**src/rtl/echo_pkg.sv**
```systemverilog
`default_nettype none
// ============================================================================
//  Module      : echo_pkg
//  Description : Shared constants for the echo-cancellation sequencer:
//                FSM state encoding, timeout_err bit positions, out_sel
//                encodings and the default frame length.
//  Revision    : 1.0 - initial release
// ============================================================================
package echo_pkg;

    // Default number of operation clocks per sample frame.
    localparam int DEFAULT_SAMPLING_CYCLE = 1510;

    // Sequencer FSM state encoding (fixed 3-bit width).
    typedef logic [2:0] state_t;
    localparam state_t c_ST_IDLE   = 3'd0;
    localparam state_t c_ST_CONV   = 3'd1;
    localparam state_t c_ST_LAG    = 3'd2;
    localparam state_t c_ST_APPROX = 3'd3;
    localparam state_t c_ST_CANCEL = 3'd4;
    localparam state_t c_ST_OUT    = 3'd5;

    // Bit positions inside timeout_err: [conv, lag, approx, cancel].
    localparam int c_TO_CONV   = 3;
    localparam int c_TO_LAG    = 2;
    localparam int c_TO_APPROX = 1;
    localparam int c_TO_CANCEL = 0;

    // Output converter source selection.
    localparam logic OUT_SEL_E      = 1'b0;  // adaptation error e
    localparam logic OUT_SEL_CANCEL = 1'b1;  // signal_without_echo

endpackage : echo_pkg
`default_nettype wire

```
**src/rtl/stage_handshake.sv**
```systemverilog
`default_nettype none
// ============================================================================
//  Module      : stage_handshake
//  Description : Shared per-stage handshake helper. Counts clocks since the
//                current stage state was entered, produces the enable pulse
//                window, qualifies the stage ready only after the pulse has
//                ended, and flags a timeout on the last allowed wait clock.
//  Ports       : clk_operation  - operation clock
//                rst            - asynchronous active-low reset
//                i_restart      - current clock enters a stage state
//                i_ready        - ready of the stage currently being served
//                o_pulse_next   - enable pulse active in the next clock
//                o_ready_ok     - ready seen after the pulse window
//                o_timed_out    - last wait clock passed without ready
//  Revision    : 1.0 - initial release
// ============================================================================
module stage_handshake #(
    parameter int PULSE_LEN = 2,
    parameter int TIMEOUT   = 1024
) (
    input  logic clk_operation,
    input  logic rst,
    input  logic i_restart,
    input  logic i_ready,
    output logic o_pulse_next,
    output logic o_ready_ok,
    output logic o_timed_out
);

    localparam int                  c_WAIT_W = $clog2(TIMEOUT + 1);
    localparam logic [c_WAIT_W-1:0] c_PULSE  = c_WAIT_W'(PULSE_LEN);
    localparam logic [c_WAIT_W-1:0] c_LAST   = c_WAIT_W'(TIMEOUT - 1);
    localparam logic [c_WAIT_W-1:0] c_ONE    = c_WAIT_W'(1);

    // r_wait = number of clocks already spent in the current stage state.
    logic [c_WAIT_W-1:0] r_wait;
    logic [c_WAIT_W-1:0] w_wait_nxt;

    // Saturates at the last wait value so an idle FSM cannot wrap it.
    always_comb begin
        w_wait_nxt = r_wait;
        if (i_restart) begin
            w_wait_nxt = '0;
        end else if (r_wait != c_LAST) begin
            w_wait_nxt = r_wait + c_ONE;
        end
    end

    always_ff @(posedge clk_operation or negedge rst) begin
        if (!rst) begin
            r_wait <= '0;
        end else begin
            r_wait <= w_wait_nxt;
        end
    end

    // Looks one clock ahead so the caller can register its enable outputs.
    assign o_pulse_next = (w_wait_nxt < c_PULSE);
    // Stages drop ready once enabled; anything seen during the pulse is stale.
    assign o_ready_ok   = i_ready && (r_wait >= c_PULSE);
    assign o_timed_out  = (r_wait == c_LAST) && !o_ready_ok;

endmodule : stage_handshake
`default_nettype wire

```
**src/rtl/pipeline_sequencer.sv**
```systemverilog
`default_nettype none
// ============================================================================
//  Module      : pipeline_sequencer
//  Description : Per-sample controller of the echo-cancellation chain. Owns
//                the free-running sampling counter and steps each frame
//                through conv -> lag -> approx|cancel -> out using
//                ready-driven handshakes with timeout and overrun detection.
//                Switches from adaptation to cancellation after MAX_ITER
//                completed adaptation frames.
//  Ports       : clk_operation, rst (async, active-low), run, ready_* (in);
//                sampling_cycle_counter, sampling_light, enable_*, out_sel,
//                adapt_mode, iteration, timeout_err, overrun, busy (out,
//                all registered).
//  Revision    : 1.0 - initial release
// ============================================================================
module pipeline_sequencer
    import echo_pkg::*;
#(
    parameter int SAMPLING_CYCLE = DEFAULT_SAMPLING_CYCLE,
    parameter int CNT_W          = 13,
    parameter int MAX_ITER       = 20,
    parameter int ITER_W         = 8,
    parameter int PULSE_LEN      = 2,
    parameter int TIMEOUT        = 1024
) (
    input  logic              clk_operation,
    input  logic              rst,
    input  logic              run,
    input  logic              ready_conv,
    input  logic              ready_lag,
    input  logic              ready_approx,
    input  logic              ready_cancel,
    output logic [CNT_W-1:0]  sampling_cycle_counter,
    output logic              sampling_light,
    output logic              enable_conv,
    output logic              enable_lag,
    output logic              enable_approx,
    output logic              enable_cancel,
    output logic              enable_sampling,
    output logic              enable_out,
    output logic              out_sel,
    output logic              adapt_mode,
    output logic [ITER_W-1:0] iteration,
    output logic [3:0]        timeout_err,
    output logic              overrun,
    output logic              busy
);

    localparam logic [CNT_W-1:0]  c_LAST_CNT = CNT_W'(SAMPLING_CYCLE - 1);
    localparam logic [CNT_W-1:0]  c_CNT_ONE  = CNT_W'(1);
    localparam logic [ITER_W-1:0] c_MAX_ITER = ITER_W'(MAX_ITER);
    localparam logic [ITER_W-1:0] c_ITER_ONE = ITER_W'(1);

    logic [CNT_W-1:0]  r_cnt;
    logic              r_cnt_run;
    logic              r_light;
    state_t            r_state;
    logic              r_en_conv, r_en_lag, r_en_approx, r_en_cancel;
    logic              r_en_sampling, r_en_out, r_out_sel, r_adapt;
    logic [ITER_W-1:0] r_iter;
    logic [3:0]        r_to_err;
    logic              r_ovr, r_busy;

    logic [CNT_W-1:0]  w_cnt_nxt;
    state_t            w_state_nxt;
    logic              w_restart, w_ready_sel, w_in_stage;
    logic              w_pulse_nxt, w_ready_ok, w_timed_out;
    logic [3:0]        w_to_set;
    logic              w_ovr_set, w_samp_set, w_iter_inc, w_sel_nxt;

    // The counter holds 0 for the first clock after reset so that
    // sampling_light (our registered "counter == 0") rises on that clock.
    always_comb begin
        w_cnt_nxt = r_cnt + c_CNT_ONE;
        if (!r_cnt_run || (r_cnt == c_LAST_CNT)) begin
            w_cnt_nxt = '0;
        end
    end

    always_comb begin
        w_ready_sel = 1'b0;
        case (r_state)
            c_ST_CONV:   w_ready_sel = ready_conv;
            c_ST_LAG:    w_ready_sel = ready_lag;
            c_ST_APPROX: w_ready_sel = ready_approx;
            c_ST_CANCEL: w_ready_sel = ready_cancel;
            default:     w_ready_sel = 1'b0;
        endcase
    end

    assign w_in_stage = (r_state == c_ST_CONV)   || (r_state == c_ST_LAG) ||
                        (r_state == c_ST_APPROX) || (r_state == c_ST_CANCEL);

    stage_handshake #(
        .PULSE_LEN (PULSE_LEN),
        .TIMEOUT   (TIMEOUT)
    ) u_handshake (
        .clk_operation (clk_operation),
        .rst           (rst),
        .i_restart     (w_restart),
        .i_ready       (w_ready_sel),
        .o_pulse_next  (w_pulse_nxt),
        .o_ready_ok    (w_ready_ok),
        .o_timed_out   (w_timed_out)
    );

    // w_restart marks every entry into a stage state, including CONV->CONV
    // when an overrun aborts a frame that was still in conversion.
    always_comb begin
        w_state_nxt = r_state;
        w_restart   = 1'b0;
        w_to_set    = 4'b0000;
        w_ovr_set   = 1'b0;
        w_samp_set  = 1'b0;
        w_iter_inc  = 1'b0;
        w_sel_nxt   = r_out_sel;
        if (r_light && w_in_stage) begin
            w_ovr_set   = 1'b1;
            w_state_nxt = run ? c_ST_CONV : c_ST_IDLE;
            w_restart   = run;
        end else begin
            case (r_state)
                c_ST_IDLE: begin
                    if (r_light && run) begin
                        w_state_nxt = c_ST_CONV;
                        w_restart   = 1'b1;
                    end
                end
                c_ST_CONV: begin
                    if (w_ready_ok) begin
                        w_state_nxt = c_ST_LAG;
                        w_restart   = 1'b1;
                    end else if (w_timed_out) begin
                        w_to_set[c_TO_CONV] = 1'b1;
                        w_state_nxt         = c_ST_IDLE;
                    end
                end
                c_ST_LAG: begin
                    if (w_ready_ok) begin
                        w_samp_set  = 1'b1;
                        w_state_nxt = r_adapt ? c_ST_APPROX : c_ST_CANCEL;
                        w_restart   = 1'b1;
                    end else if (w_timed_out) begin
                        w_to_set[c_TO_LAG] = 1'b1;
                        w_state_nxt        = c_ST_IDLE;
                    end
                end
                c_ST_APPROX: begin
                    if (w_ready_ok) begin
                        w_state_nxt = c_ST_OUT;
                        w_sel_nxt   = OUT_SEL_E;
                        w_iter_inc  = 1'b1;
                    end else if (w_timed_out) begin
                        w_to_set[c_TO_APPROX] = 1'b1;
                        w_state_nxt           = c_ST_IDLE;
                    end
                end
                c_ST_CANCEL: begin
                    if (w_ready_ok) begin
                        w_state_nxt = c_ST_OUT;
                        w_sel_nxt   = OUT_SEL_CANCEL;
                    end else if (w_timed_out) begin
                        w_to_set[c_TO_CANCEL] = 1'b1;
                        w_state_nxt           = c_ST_IDLE;
                    end
                end
                c_ST_OUT: begin
                    // A frame finishing exactly at the wrap is not an overrun;
                    // the next frame still starts on time.
                    w_state_nxt = (r_light && run) ? c_ST_CONV : c_ST_IDLE;
                    w_restart   = r_light && run;
                end
                default: w_state_nxt = c_ST_IDLE;
            endcase
        end
    end

    always_ff @(posedge clk_operation or negedge rst) begin
        if (!rst) begin
            r_cnt         <= '0;
            r_cnt_run     <= 1'b0;
            r_light       <= 1'b0;
            r_state       <= c_ST_IDLE;
            r_en_conv     <= 1'b0;
            r_en_lag      <= 1'b0;
            r_en_approx   <= 1'b0;
            r_en_cancel   <= 1'b0;
            r_en_sampling <= 1'b0;
            r_en_out      <= 1'b0;
            r_out_sel     <= OUT_SEL_E;
            r_adapt       <= 1'b1;
            r_iter        <= '0;
            r_to_err      <= 4'b0000;
            r_ovr         <= 1'b0;
            r_busy        <= 1'b0;
        end else begin
            r_cnt       <= w_cnt_nxt;
            r_cnt_run   <= 1'b1;
            r_light     <= (w_cnt_nxt == '0);
            r_state     <= w_state_nxt;
            r_en_conv   <= (w_state_nxt == c_ST_CONV)   && w_pulse_nxt;
            r_en_lag    <= (w_state_nxt == c_ST_LAG)    && w_pulse_nxt;
            r_en_approx <= (w_state_nxt == c_ST_APPROX) && w_pulse_nxt;
            r_en_cancel <= (w_state_nxt == c_ST_CANCEL) && w_pulse_nxt;
            r_en_out    <= (w_state_nxt == c_ST_OUT);
            r_busy      <= (w_state_nxt != c_ST_IDLE);
            r_out_sel   <= w_sel_nxt;
            r_to_err    <= r_to_err | w_to_set;
            if (w_samp_set) begin
                r_en_sampling <= 1'b1;
            end
            if (w_ovr_set) begin
                r_ovr <= 1'b1;
            end
            if (w_iter_inc && (r_iter < c_MAX_ITER)) begin
                r_iter <= r_iter + c_ITER_ONE;
            end
            // Mode switches only as a frame retires, so routing in LAG never
            // sees a mode change within the same frame.
            if ((r_state == c_ST_OUT) && (r_iter >= c_MAX_ITER)) begin
                r_adapt <= 1'b0;
            end
        end
    end

    assign sampling_cycle_counter = r_cnt;
    assign sampling_light         = r_light;
    assign enable_conv            = r_en_conv;
    assign enable_lag             = r_en_lag;
    assign enable_approx          = r_en_approx;
    assign enable_cancel          = r_en_cancel;
    assign enable_sampling        = r_en_sampling;
    assign enable_out             = r_en_out;
    assign out_sel                = r_out_sel;
    assign adapt_mode             = r_adapt;
    assign iteration              = r_iter;
    assign timeout_err            = r_to_err;
    assign overrun                = r_ovr;
    assign busy                   = r_busy;

endmodule : pipeline_sequencer
`default_nettype wire

```
**config.mk**
```make
export PLATFORM = ihp-sg13g2
export DESIGN_NAME = pipeline_sequencer
export DESIGN_NICKNAME = d
export VERILOG_FILES = /design/src/rtl/echo_pkg.sv /design/src/rtl/stage_handshake.sv /design/src/rtl/pipeline_sequencer.sv
export SDC_FILE = /design/constraint.sdc
export NUM_CORES = 1
export LEC_CHECK = 0
export BUFFER_PORTS_ARGS = -buffer_cell sg13g2_buf_2
export CAP_MARGIN = 20
export CORE_ASPECT_RATIO = 1.5
export CORE_MARGIN = 20
export CORE_UTILIZATION = 50
export CTS_BUF_LIST = sg13g2_buf_8
export DETAILED_ROUTE_END_ITERATION = 12
export PLACE_DENSITY = 0.74
export SLEW_MARGIN = 30
export SYNTH_ARGS = -nofsm -noshare
export SYNTH_HDL_FRONTEND = slang
export SYNTH_SLANG_ARGS = --single-unit
```
**constraint.sdc**
```tcl
create_clock -name clk_operation -period 2.5 [get_ports clk_operation]
set_clock_uncertainty 0.05 [all_clocks]
set_input_delay 0.375 -clock clk_operation [delete_from_list [all_inputs] [get_ports clk_operation]]
set_output_delay 0.375 -clock clk_operation [all_outputs]
set_load 0.02 [all_outputs]
```
== Word-level counts from Yosys, hierarchy flattened ==
Cells that the tools add are included.
Storage, ports and cells
  bits in writable memories: 0
  bits in latches: 0
  register bits: 51
  memories: 0
  output and inout bits: 36
  bits in read-only memories: 0
  input bits: 7
  word-level logic and storage cells: 97
Cells by class
  order comparisons: 4
  bitwise operators: 2
  add/subtract/negate cells: 3
  reductions and logical operators: 23
  shift operators: 0
  multiply operators: 0
  divide/modulo/power cells: 0
  muxes and demuxes: 33
  equal/unequal tests: 15
Operator list (count)
  $mux W11: 2
  $mux W3: 7
  $mux W1: 18
  $pmux W3 S5: 1
  $add A13 B1 Y13 const B: 1
  $eq A13 B11 Y1 const B: 1
  $logic_not A13 Y1: 1
  $mux W13: 1
  $eq A3 B2 Y1 const B: 4
  $eq A3 B3 Y1 const B: 4
  $add A11 B1 Y11 const B: 1
  $eq A11 B10 Y1 const B: 1
  $ge A11 B2 Y1 const B: 1
  $lt A11 B2 Y1 const B: 1
  $ne A11 B10 Y1 const B: 1
  $logic_and A1 B1 Y1: 10
  $add A8 B1 Y8 const B: 1
  $ge A8 B5 Y1 const B: 1
  $lt A8 B5 Y1 const B: 1
  $eq A3 B1 Y1 const B: 2
  $logic_or A1 B1 Y1: 4
  $mux W4: 1
  $ne A2 B1 Y1 const B: 2
  $or A4 B4 Y4: 1
  other kinds (10): 12

== Logic depth before layout (Yosys ltp) ==
Gate-level depths: netlist (run 1).
  word-level depth: 11
  mapped depth: 9
  mapped depth without buffers: 7

== Modules after synthesis ==
A second synthesis (run 1) with hierarchy kept.
Unflattened totals
  cell total of the unflattened synthesis: 244
  area total of the unflattened synthesis: 4381.7 µm²
By module, submodules not included
  pipeline_sequencer: sequential area each 1959.6 µm², cells each 184, times used 1, area an instance 3345.6 µm²
  stage_handshake: sequential area each 538.9 µm², cells each 60, times used 1, area an instance 1036.0 µm²

== Worst setup path after synthesis (run 1) ==
Ideal clock, no wire load.
  path kind: input port to flip-flop
  start point: input ready_lag
  end point: register r_iter[4], in the netlist iteration[4]
  setup slack: 1.134 ns
  data arrival time: 1.199 ns
  stages on the path: 7
  setup time: 0.117 ns
  buffers on the path: 1
  data required time: 2.333 ns
  cells stage by stage: mux2_2 nand2_1 a21oi_2 buf_8 and4_2 and4_1 a21o_1
Between the ends
  word-level cells in the longest chain between the ends: 6
RTL lines
  start: declaration: line pipeline_sequencer.sv:30  | input logic ready_lag,
  $pmux W1 S4: line pipeline_sequencer.sv:82  | case (r_state)
  $logic_and A1 B1 Y1: line stage_handshake.sv:60  | assign o_ready_ok = i_ready && (r_wait >= c_PULSE);
  $mux W1: line pipeline_sequencer.sv:149  | if (w_ready_ok) begin
  $mux W1: line pipeline_sequencer.sv:122  | case (r_state)
  $mux W1: line pipeline_sequencer.sv:117  | if (r_light && w_in_stage) begin
  $logic_and A1 B1 Y1: line pipeline_sequencer.sv:215  | if (w_iter_inc && (r_iter < c_MAX_ITER)) begin
  end signal: assignment: line pipeline_sequencer.sv:216  | r_iter <= r_iter + c_ITER_ONE;
  end: declaration: line pipeline_sequencer.sv:60  | logic [ITER_W-1:0] r_iter;
Every way passes these cells.
A chain may end at the register's enable or synchronous reset.

== Final worst setup path (run 1) ==
  start point: register r_state[2]
  end point: register r_iter[4], in the netlist iteration[4]
Between the ends
  word-level cells in the longest chain between the ends: 7
  elaborated cells on any way between the ends: 14
  those cells by class: eq/ne (4); mux (4); reduce/logical (6)
RTL lines
  start: declaration: line pipeline_sequencer.sv:57  | state_t r_state;
  start signal: assignment: line pipeline_sequencer.sv:183  | r_state <= c_ST_IDLE;
  start signal: assignment: line pipeline_sequencer.sv:200  | r_state <= w_state_nxt;
  $eq A3 B3 Y1 (tied with other cells): line pipeline_sequencer.sv:82, pipeline_sequencer.sv:92
  $pmux W1 S4 or $logic_or A1 B1 Y1 (tied branches): line pipeline_sequencer.sv:82, pipeline_sequencer.sv:91
  $logic_and A1 B1 Y1 or $logic_or A1 B1 Y1 (tied branches): line stage_handshake.sv:60, pipeline_sequencer.sv:91
  $mux W1 or $logic_or A1 B1 Y1 (tied branches): line pipeline_sequencer.sv:149, pipeline_sequencer.sv:92
  $mux W1 or $logic_and A1 B1 Y1 (tied branches): line pipeline_sequencer.sv:122, pipeline_sequencer.sv:117
  $mux W1 (*): line pipeline_sequencer.sv:117
  $logic_and A1 B1 Y1 (*): line pipeline_sequencer.sv:215
Every way passes the cells marked *; elsewhere a longest branch is shown, timed or not.

==> impl_metrics.json, run 1 <==
{
  "status": "finished, final reports clean",
  "drv_fanout": 0,
  "cts_buffers": 9,
  "path_class": "reg -> reg",
  "setup_viol": 0,
  "holdPathStages": 0,
  "synthToLayoutAreaGrowth_pct": 13.3,
  "drt-pass1-iter-count": 4,
  "cp_slowest_cell": "and4_2",
  "total_leakage_power_nw": 232,
  "period_share": 0.634,
  "vias": 1772,
  "filler_cell_count": 456,
  "layout-drive-gt1-share": 0.205,
  "die_area_um2": 18200,
  "clk_pin_slew_ns": 0.03,
  "overflow": 0,
  "cts_setup_buffers": 0,
  "via_per_inst": 5.95,
  "max-cap-violations": 0,
  "start_util": 0.530,
  "drc": 0,
  "cts_root_buffer": "buf_8",
  "min_period_ns": 1.59,
  "endpoint_kind": "flop",
  "post-dp-hpwl_mm": 5.58,
  "wirelength_mm": 7.07,
  "grt_max_degree": 9,
  "taps": 0,
  "report.final.slew_viol_count": 0,
  "synth_seq_area_share": 0.563,
  "synth_top_area_cell": "dfrbpq_1",
  "startpoint_type": "flop",
  "p_per_area_nw_per_um2": 395,
  "hold_start": "iteration[5]",
  "power_w": 0.00199,
  "ant_nets": 0,
  "cts_hold_buf": 0,
  "post_cts_resized": 0,
  "r2r_slack_ns": 0.91,
  "synthesis.nets": 246,
  "portBuffers": 42,
  "netlist_top_cells_area": "dfrbpq_1, xnor2_1, xor2_1",
  "worstPathArrival_ns": 1.59,
  "avgSynthCellArea_um2": 18.6,
  "netlist.area_leader.share": 0.563,
  "tightest_slew_ns": 0.340,
  "synth-seq-cells": 51,
  "die_y_um": 155,
  "cts_sinks": 51,
  "worstReg2RegStart": "r_state[2]",
  "hold_viol": 0,
  "worst_ep_required_time_ns": 2.51,
  "path_cells": "buf_1, nor2b_1, nand2_1, a21oi_2, buf_1, and4_2, and4_1, a21o_1",
  "first_global_vias": 1838,
  "yosys.cell_types.count": 36,
  "rows": 29,
  "io_pins": 43,
  "yosysWarnings": 1,
  "fmax_ghz": 0.631,
  "antenna_found_initial": 0,
  "tns_ns": 0,
  "grt_usage": 0.0564,
  "cts_max_level": 3,
  "insertedDiodeCount": 0,
  "cts_tree": "built",
  "r2r_cells": 8,
  "r2r-end": "iteration[4]",
  "wl_per_cell_um": 23.7,
  "syn_inst": 239,
  "hp-class": "reg -> reg",
  "crit_top_cell": "buf_1",
  "place_congestion": 0.515,
  "cp_max_fo": 8,
  "relSlewSlack": 0.864,
  "slowest_delay_ns": 0.22,
  "rsz0062_at_grt": "no",
  "grt_pass1_wl_mm": 11.4,
  "nNetsFinal": 302,
  "min_to": "iteration[5]",
  "ctsLongestPathBuffers": 2,
  "synth_ff_type": "dfrbpq_1",
  "synth_common_cells": "dfrbpq_1, nor2_1, nand2_1",
  "core_area_um2": 8370,
  "dr.first_iter.drc_count": 86,
  "vdd.ir_drop.worst_mv": 5.81,
  "clock_latency_ns": 0.17,
  "die_w_um": 117,
  "synth.most_common_cell": "dfrbpq_1",
  "synth_area_um2": 4440
}
-- critical path, delay by kind of cell, from the launching register on --
family | cells | cell delay (ns)
simple gates | 4 | 0.63
buf+inv | 2 | 0.31
compound gates | 2 | 0.27
flops | 1 | 0.20
-- metrics by stage --
stage | setup WS, ns | area, um2 | hold slack [ns] | std cells | util
after floorplan | 1.13 | 4440 | 0.207 | 239 | -
after global placement | 0.928 | 4790 | 0.164 | 284 | 0.573
after detailed placement | 0.893 | 4790 | 0.166 | 284 | 0.573
after CTS | 0.912 | 5030 | 0.174 | 298 | 0.601
after global routing | 0.803 | 5030 | 0.186 | 298 | 0.601
final | 0.915 | 5030 | 0.172 | 298 | 0.601
-- layer usage --
layer / wire, um / vias up / track usage / share of wire
Metal1: - / 965 / - / -
Metal2: 4150 / 774 / 0.158 / 0.59
Metal3: 2760 / 33 / 0.0776 / 0.39
Metal4: 163 / 0 / 0.00132 / 0.023
Metal5: 0 / - / 0 / 0
-- cell families after synthesis --
group                     Yosys count  share of synthesized area
DFF                                51                      0.563
AOI/OAI and AO/OA                  38                     0.0907
and+or+nand+nor                    98                      0.208
muxes                               3                     0.0131
buffers and inverters              25                     0.0482
other                               1                    0.00164
xor gates and xnor gates           23                     0.0752
-- cell type report --
| class | count | area, um2 | area share |
|---|---|---|---|
| Sequential cell | 51 | 2500 | 0.497 |
| Multi-Input combinational cell | 162 | 1720 | 0.342 |
| Timing Repair Buffer | 57 | 490 | 0.0974 |
| Clock buffer | 9 | 212 | 0.0422 |
| Inverter | 13 | 76.2 | 0.0152 |
| Clock inverter | 5 | 27.2 | 0.00541 |
| Tie cell | 1 | 7.26 | 0.00144 |
-- cells in the final DEF (no fill, tap or decap), types with 7 or more instances in the layout --
cell type / instances
a21o_1: 10
a21oi_1: 11
and2_1: 10
buf_1: 15
buf_2: 42
buf_8: 9
dfrbpq_1: 51
inv_1: 17
nand2_1: 16
nand2b_1: 7
nand3_1: 11
nor2_1: 18
nor2b_1: 8
o21ai_1: 11
xnor2_1: 12
xor2_1: 11
-- flip-flops by register name, indices dropped and copies added, names as in the netlist, 3 cells and up --
| name | flops |
|---|---|
| r_state | 3 |
| u_handshake.r_wait | 11 |
| timeout_err | 4 |
| sampling_cycle_counter | 13 |
| iteration | 8 |
-- power by group --
group	internal, W	switching (W)	total [W]
logic	0.000122	0.000152	0.000274
clock network	0.000271	0.000191	0.000462
registers	0.00120	0.0000489	0.00125
total	0.00159	0.000392	0.00199
-- how the worst max path moves through the flow --
stage / start / end / cells after the start
global placement: ready_conv / iteration[4] / 8
floorplan: ready_lag / iteration[4] / 7
finish: r_state[2] / iteration[4] / 8
global route: r_state[2] / iteration[4] / 8
CTS: r_state[2] / iteration[4] / 8
detailed placement: ready_conv / iteration[4] / 8
(Power assumes the default switching activity.)
==> run 2, diff against run 1 <==
- PLACE_DENSITY: 0.74 -> 0.77
- clock period: 2.5 -> 1.3 ns (I/O delays scaled with it)
==> run 2 against run 1 <==
The flow now finishes with violations (negative setup slack). Combinational power grew to 2.9 times the previous value. Critical endpoint is now enable_conv. Total power increased by 100%. Via count increased by 12%. Sequential cell count unchanged. Design area is 11% higher. Final cell count up 16%. Largest cell class unchanged. Critical path type unchanged. Highest routed layer unchanged. Non-clock buffer count up 48.
==> impl_metrics.json, run 2 (synthesis results as in run 1) <==
{
  "status": "complete, but fails checks",
  "violations": "negative setup slack",
  "cts_max_level": 3,
  "setup_viol": 3,
  "die_w_um": 117,
  "period_share": 1.01,
  "tightest_slew_ns": 0.211,
  "layout-drive-gt1-share": 0.298,
  "grt_max_degree": 9,
  "via_per_inst": 5.76,
  "portBuffers": 42,
  "cts_buffers": 9,
  "p_per_area_nw_per_um2": 728,
  "worstPathArrival_ns": 1.31,
  "first_global_vias": 1982,
  "dpl_cell_area_um2": 5090,
  "report.final.slew_viol_count": 0,
  "mostFrequentLayoutCells": "buf_2, dfrbpq_1, buf_1",
  "die_area_um2": 18200,
  "rsz0062_at_grt": "yes",
  "overflow": 0,
  "clock_latency_ns": 0.17,
  "vdd.ir_drop.worst_mv": 5.69,
  "endpoint_kind": "flop",
  "rows": 29,
  "cp_max_fo": 6,
  "cts_tree": "built",
  "vias": 1993,
  "whs_ns": 0.169,
  "grt_pass1_wl_mm": 12.6,
  "startpoint_type": "flop",
  "ctsLongestPathBuffers": 2,
  "post-dp-hpwl_mm": 6.16,
  "start_util": 0.530,
  "drv_fanout": 0,
  "drc": 0,
  "clk_pin_slew_ns": 0.03,
  "postLayoutSetupSlackWorst_ns": -0.00917,
  "min_period_ns": 1.31,
  "cts_root_buffer": "buf_8",
  "filler_cell_count": 415,
  "io_pins": 43,
  "max-cap-violations": 0,
  "top_usage_layer": "Metal2",
  "preCtsSetupSlack_ns": -0.0462,
  "place_congestion": 0.509,
  "relSlewSlack": 0.916,
  "die_y_um": 155,
  "worst_ep_required_time_ns": 1.30,
  "nNetsFinal": 350,
  "synthToLayoutAreaGrowth_pct": 25.5,
  "grt_usage": 0.0625,
  "grt_use_metal3": 0.0811,
  "hold_viol": 0,
  "antenna_found_initial": 0,
  "largest_reg_flops": 13,
  "path_class": "reg -> reg",
  "total_leakage_power_nw": 210,
  "core_area_um2": 8370,
  "dr.first_iter.drc_count": 111,
  "cts_hold_buf": 0,
  "ant_nets": 0,
  "fmax_ghz": 0.764,
  "cts_sinks": 51,
  "mostFrequentLayoutCell": "buf_2",
  "wirelength_mm": 8.04,
  "taps": 0,
  "insertedDiodeCount": 0,
  "drt-pass1-iter-count": 4,
  "stdcell_area_um2": 5570,
  "grt_use_metal4": 0.00132,
  "wl_per_cell_um": 23.2,
  "hp-class": "reg -> reg",
  "grt_use_metal2": 0.182,
  "power_w": 0.00405
}
==> run 2: cell types whose count changed in the layout (fill, tap and decap cells not counted), sizes merged <==
cell / change
buf: +48
==> run 2: worst max-delay path: stages (launching register included) <==
cell and delay (ns):
dfrbpq_1 0.17, or4_1 0.21, nor4_2 0.17, a21oi_2 0.11, mux2_2 0.17, and2_2 0.11
inv_2 0.04, and4_2 0.16
==> run 2: final cells by class <==
class	count	area [um2]	share of cell area
Sequential cell	51	2500	0.449
Tie cell	1	7.26	0.00130
Clock inverter	5	27.2	0.00489
Timing Repair Buffer	105	936	0.168
Inverter	13	78.0	0.0140
Multi-Input combinational cell	162	1810	0.324
Clock buffer	9	212	0.0381
==> run 2: repair_timing <==
| item | 4_1_cts | 5_1_grt |
|---|---|---|
| pin swaps | 8 | 11 |
| resized for setup | 9 | 26 |
| setup buffers | 8 | 4 |
| setup endpoints to repair | 8 | 21 |
==> run 2: path summary, 6_finish.rpt <==
kind | start | end | slack, ns | cells past startpoint
worst max-delay path | u_handshake.r_wait[8] | enable_conv | -0.009 | 7
worst min-delay path | iteration[5] | iteration[5] | 0.17 | 0
worst max register to register | u_handshake.r_wait[8] | enable_conv | -0.009 | 7
worst min register to register | iteration[5] | iteration[5] | 0.17 | 0
max in group asynchronous | rst | enable_conv | 0.65 | 3
min in group asynchronous | rst | iteration[6] | 0.20 | 1
==> run 2: where the power goes <==
part	internal [W]	switching [W]	total (W)
combinational	0.000374	0.000409	0.000784
clock	0.000521	0.000371	0.000892
sequential	0.00231	0.0000634	0.00238
==> run 2: metal layers <==
layer	vias to the layer above	wire length, um	share of wire
Metal4	0	364	0.045
Metal1	1058	-	-
Metal3	60	2980	0.37
Metal2	875	4690	0.58
Metal5	-	0	0
==> run 2: stage by stage <==
stage / setup TNS [ns] / cells / util
6_report: -0.0176 / 346 / 0.666
5_1_grt: -0.835 / 346 / 0.666
4_1_cts: -0.0908 / 342 / 0.647
3_5_place_dp: -0.174 / 320 / 0.609
3_3_place_gp: -0.0383 / 320 / 0.609
2_1_floorplan: 0 / 239 / -
==> run 3, diff against run 2 <==
--- a/config.mk
+++ b/config.mk
@@ -13,5 +13,5 @@
 export CTS_BUF_LIST = sg13g2_buf_8
 export DETAILED_ROUTE_END_ITERATION = 12
-export PLACE_DENSITY = 0.77
+export PLACE_DENSITY = 0.74
 export SLEW_MARGIN = 30
 export SYNTH_ARGS = -nofsm -noshare
==> constraint.sdc (replaced) <==
create_clock -name clk_operation -period 1.6 [get_ports clk_operation]
set_clock_uncertainty 0.05 [all_clocks]
set_input_delay 0.24 -clock clk_operation [delete_from_list [all_inputs] [get_ports clk_operation]]
set_output_delay 0.24 -clock clk_operation [all_outputs]
set_load 0.05 [all_outputs]
==> run 3 against run 2 <==
The flow now finishes without violations. Fmax is 10% lower. Routed wire length fell by 12%. Via count is 11% lower. Sequential cell count unchanged. Register-to-register slack better by 0.15 ns. Final cell count decreased by 12%. Critical path depth did not move. Setup slack improved by 0.15 ns. First-iteration DRC count fell by 14%. Sequential power fell by 18%. Hold slack is essentially flat. Largest power group unchanged.
==> impl_metrics.json, run 3 (synthesis results as in run 1) <==
{
  "status": "finished, final reports clean",
  "whs_ns": 0.169,
  "drc": 0,
  "hp-class": "reg -> reg",
  "worstReg2RegStart": "u_handshake.r_wait[10]",
  "path_cells": "or4_1, nor4_2, a21oi_2, mux2_2, and2_2, inv_1, and4_2",
  "post-dp-hpwl_mm": 5.59,
  "wirelength_mm": 7.06,
  "wl_metal4_um": 107,
  "mostFrequentLayoutCells": "dfrbpq_1, buf_2, buf_1",
  "mostFrequentLayoutCell": "dfrbpq_1",
  "endpoint_kind": "flop",
  "cts_root_buffer": "buf_8",
  "switching_power_w": 0.000676,
  "core_area_um2": 8370,
  "cp_max_fo": 8,
  "cp.buffers_inverters": 1,
  "taps": 0,
  "p_sw_frac": 0.213,
  "antenna_found_initial": 0,
  "post_cts_resized": 0,
  "cts_tree": "built",
  "path_class": "reg -> reg",
  "cts_buffers": 9,
  "tightest_slew_ns": 0.290,
  "tns_ns": 0,
  "die_w_um": 117,
  "io_pins": 43,
  "grt_pass1_wl_mm": 11.5,
  "ant_nets": 0,
  "rows": 29,
  "grt_usage": 0.0566,
  "setup_viol": 0,
  "power_frac_clock": 0.225,
  "vdd.ir_drop.worst_mv": 9.39,
  "first_global_vias": 1814,
  "total_leakage_power_nw": 233,
  "worstPathArrival_ns": 1.46,
  "die_area_um2": 18200,
  "nNetsFinal": 309,
  "synthToLayoutAreaGrowth_pct": 14.5,
  "clk_pin_slew_ns": 0.03,
  "wirelength_metal2_mm": 4.14,
  "cts_hold_buf": 0,
  "wl_per_cell_um": 23.1,
  "rsz0062_at_grt": "no",
  "grt_max_degree": 9,
  "slowest_delay_ns": 0.22,
  "wl_metal3_mm": 2.82,
  "p_per_area_nw_per_um2": 624,
  "path_delay_family": "simple AND/OR/NAND/NOR gates",
  "portBuffers": 42,
  "min_to": "iteration[5]",
  "dpl_cell_area_um2": 4840,
  "report.final.slew_viol_count": 0,
  "cp_slowest_cell": "dfrbpq_1",
  "layout-drive-gt1-share": 0.203,
  "largest_reg_flops": 13,
  "max-cap-violations": 0,
  "clock_latency_ns": 0.17,
  "cts_max_level": 3,
  "r2r_cells": 7,
  "cts_sinks": 51,
  "vias": 1775,
  "cts_setup_buffers": 0,
  "startpoint": "u_handshake.r_wait[10]",
  "drv_fanout": 0,
  "place_congestion": 0.514,
  "hold_start": "iteration[5]",
  "r2r_slack_ns": 0.15,
  "r2r-end": "enable_conv",
  "combinationalPowerShare": 0.160,
  "holdPathStages": 0,
  "hold_viol": 0,
  "overflow": 0,
  "startpoint_type": "flop",
  "stdcell_area_um2": 5080,
  "p_seq_frac": 0.615,
  "ctsLongestPathBuffers": 2,
  "drt-pass1-iter-count": 4,
  "p_int_w": 0.00250,
  "relSlewSlack": 0.884,
  "dr.first_iter.drc_count": 95,
  "min_period_ns": 1.45,
  "insertedDiodeCount": 0,
  "die_y_um": 155,
  "period_share": 0.909,
  "via_per_inst": 5.82,
  "worst_ep_required_time_ns": 1.60,
  "start_util": 0.530,
  "fmax_ghz": 0.687
}
## run 3: cell types whose count changed in the layout (fill, tap and decap cells not counted), moves of 4 or more
cell | before | now
a21oi_2 | 10 | 1
buf_2 | 56 | 43
a21oi_1 | 2 | 11
buf_8 | 13 | 9
buf_1 | 44 | 21
## run 3: power by group through the flow
| stage | clock (W) | sequential (W) | combinational [W] |
|---|---|---|---|
| final | 0.000715 | 0.00195 | 0.000506 |
| after global routing | 0.000777 | 0.00196 | 0.000553 |
| after CTS | 0.000733 | 0.00195 | 0.000510 |
| after detailed placement | 0 | 0.00197 | 0.000508 |
| after global placement | 0 | 0.00196 | 0.000502 |
| after floorplan | 0 | 0.00205 | 0.000295 |
## run 3: worst max path at each step
stage	endpoint	depth (start not counted)
2_1_floorplan	sampling_cycle_counter[12]	6
3_3_place_gp	enable_conv	7
3_5_place_dp	enable_conv	7
4_1_cts	enable_conv	7
5_1_grt	enable_conv	9
6_report	enable_conv	7
## run 3: cell type report
type,instances,area (um2)
inverters,13,76.2
clock inverters,5,27.2
flip-flops and latches,51,2500
repair buffers,64,543
multi-input cells,162,1720
tie cells,1,7.26
fillers,433,3280
clock buffers,9,212
## run 3: worst register-to-register path: stages (launching register included)
cell,delay (ns)
dfrbpq_1,0.22
or4_1,0.22
nor4_2,0.20
a21oi_2,0.14
mux2_2,0.18
and2_2,0.10
inv_1,0.05
and4_2,0.17
## run 3: through the flow
step,utilization,instances,setup slack (ns),power (W)
after global routing,0.607,305,0.0369,0.00329
after detailed placement,0.579,291,0.148,0.00247
after global placement,0.579,291,0.179,0.00246
final,0.607,305,0.145,0.00317
after floorplan,-,239,0.186,0.00235
after CTS,0.607,305,0.137,0.00319
## run 3: metal layers
layer   part of all wire  vias to the layer above  GRT usage
Metal5                 0                        -          0
Metal2              0.59                      777      0.159
Metal3              0.40                       24     0.0788
Metal4             0.015                        0          0
Metal1                 -                      974          -
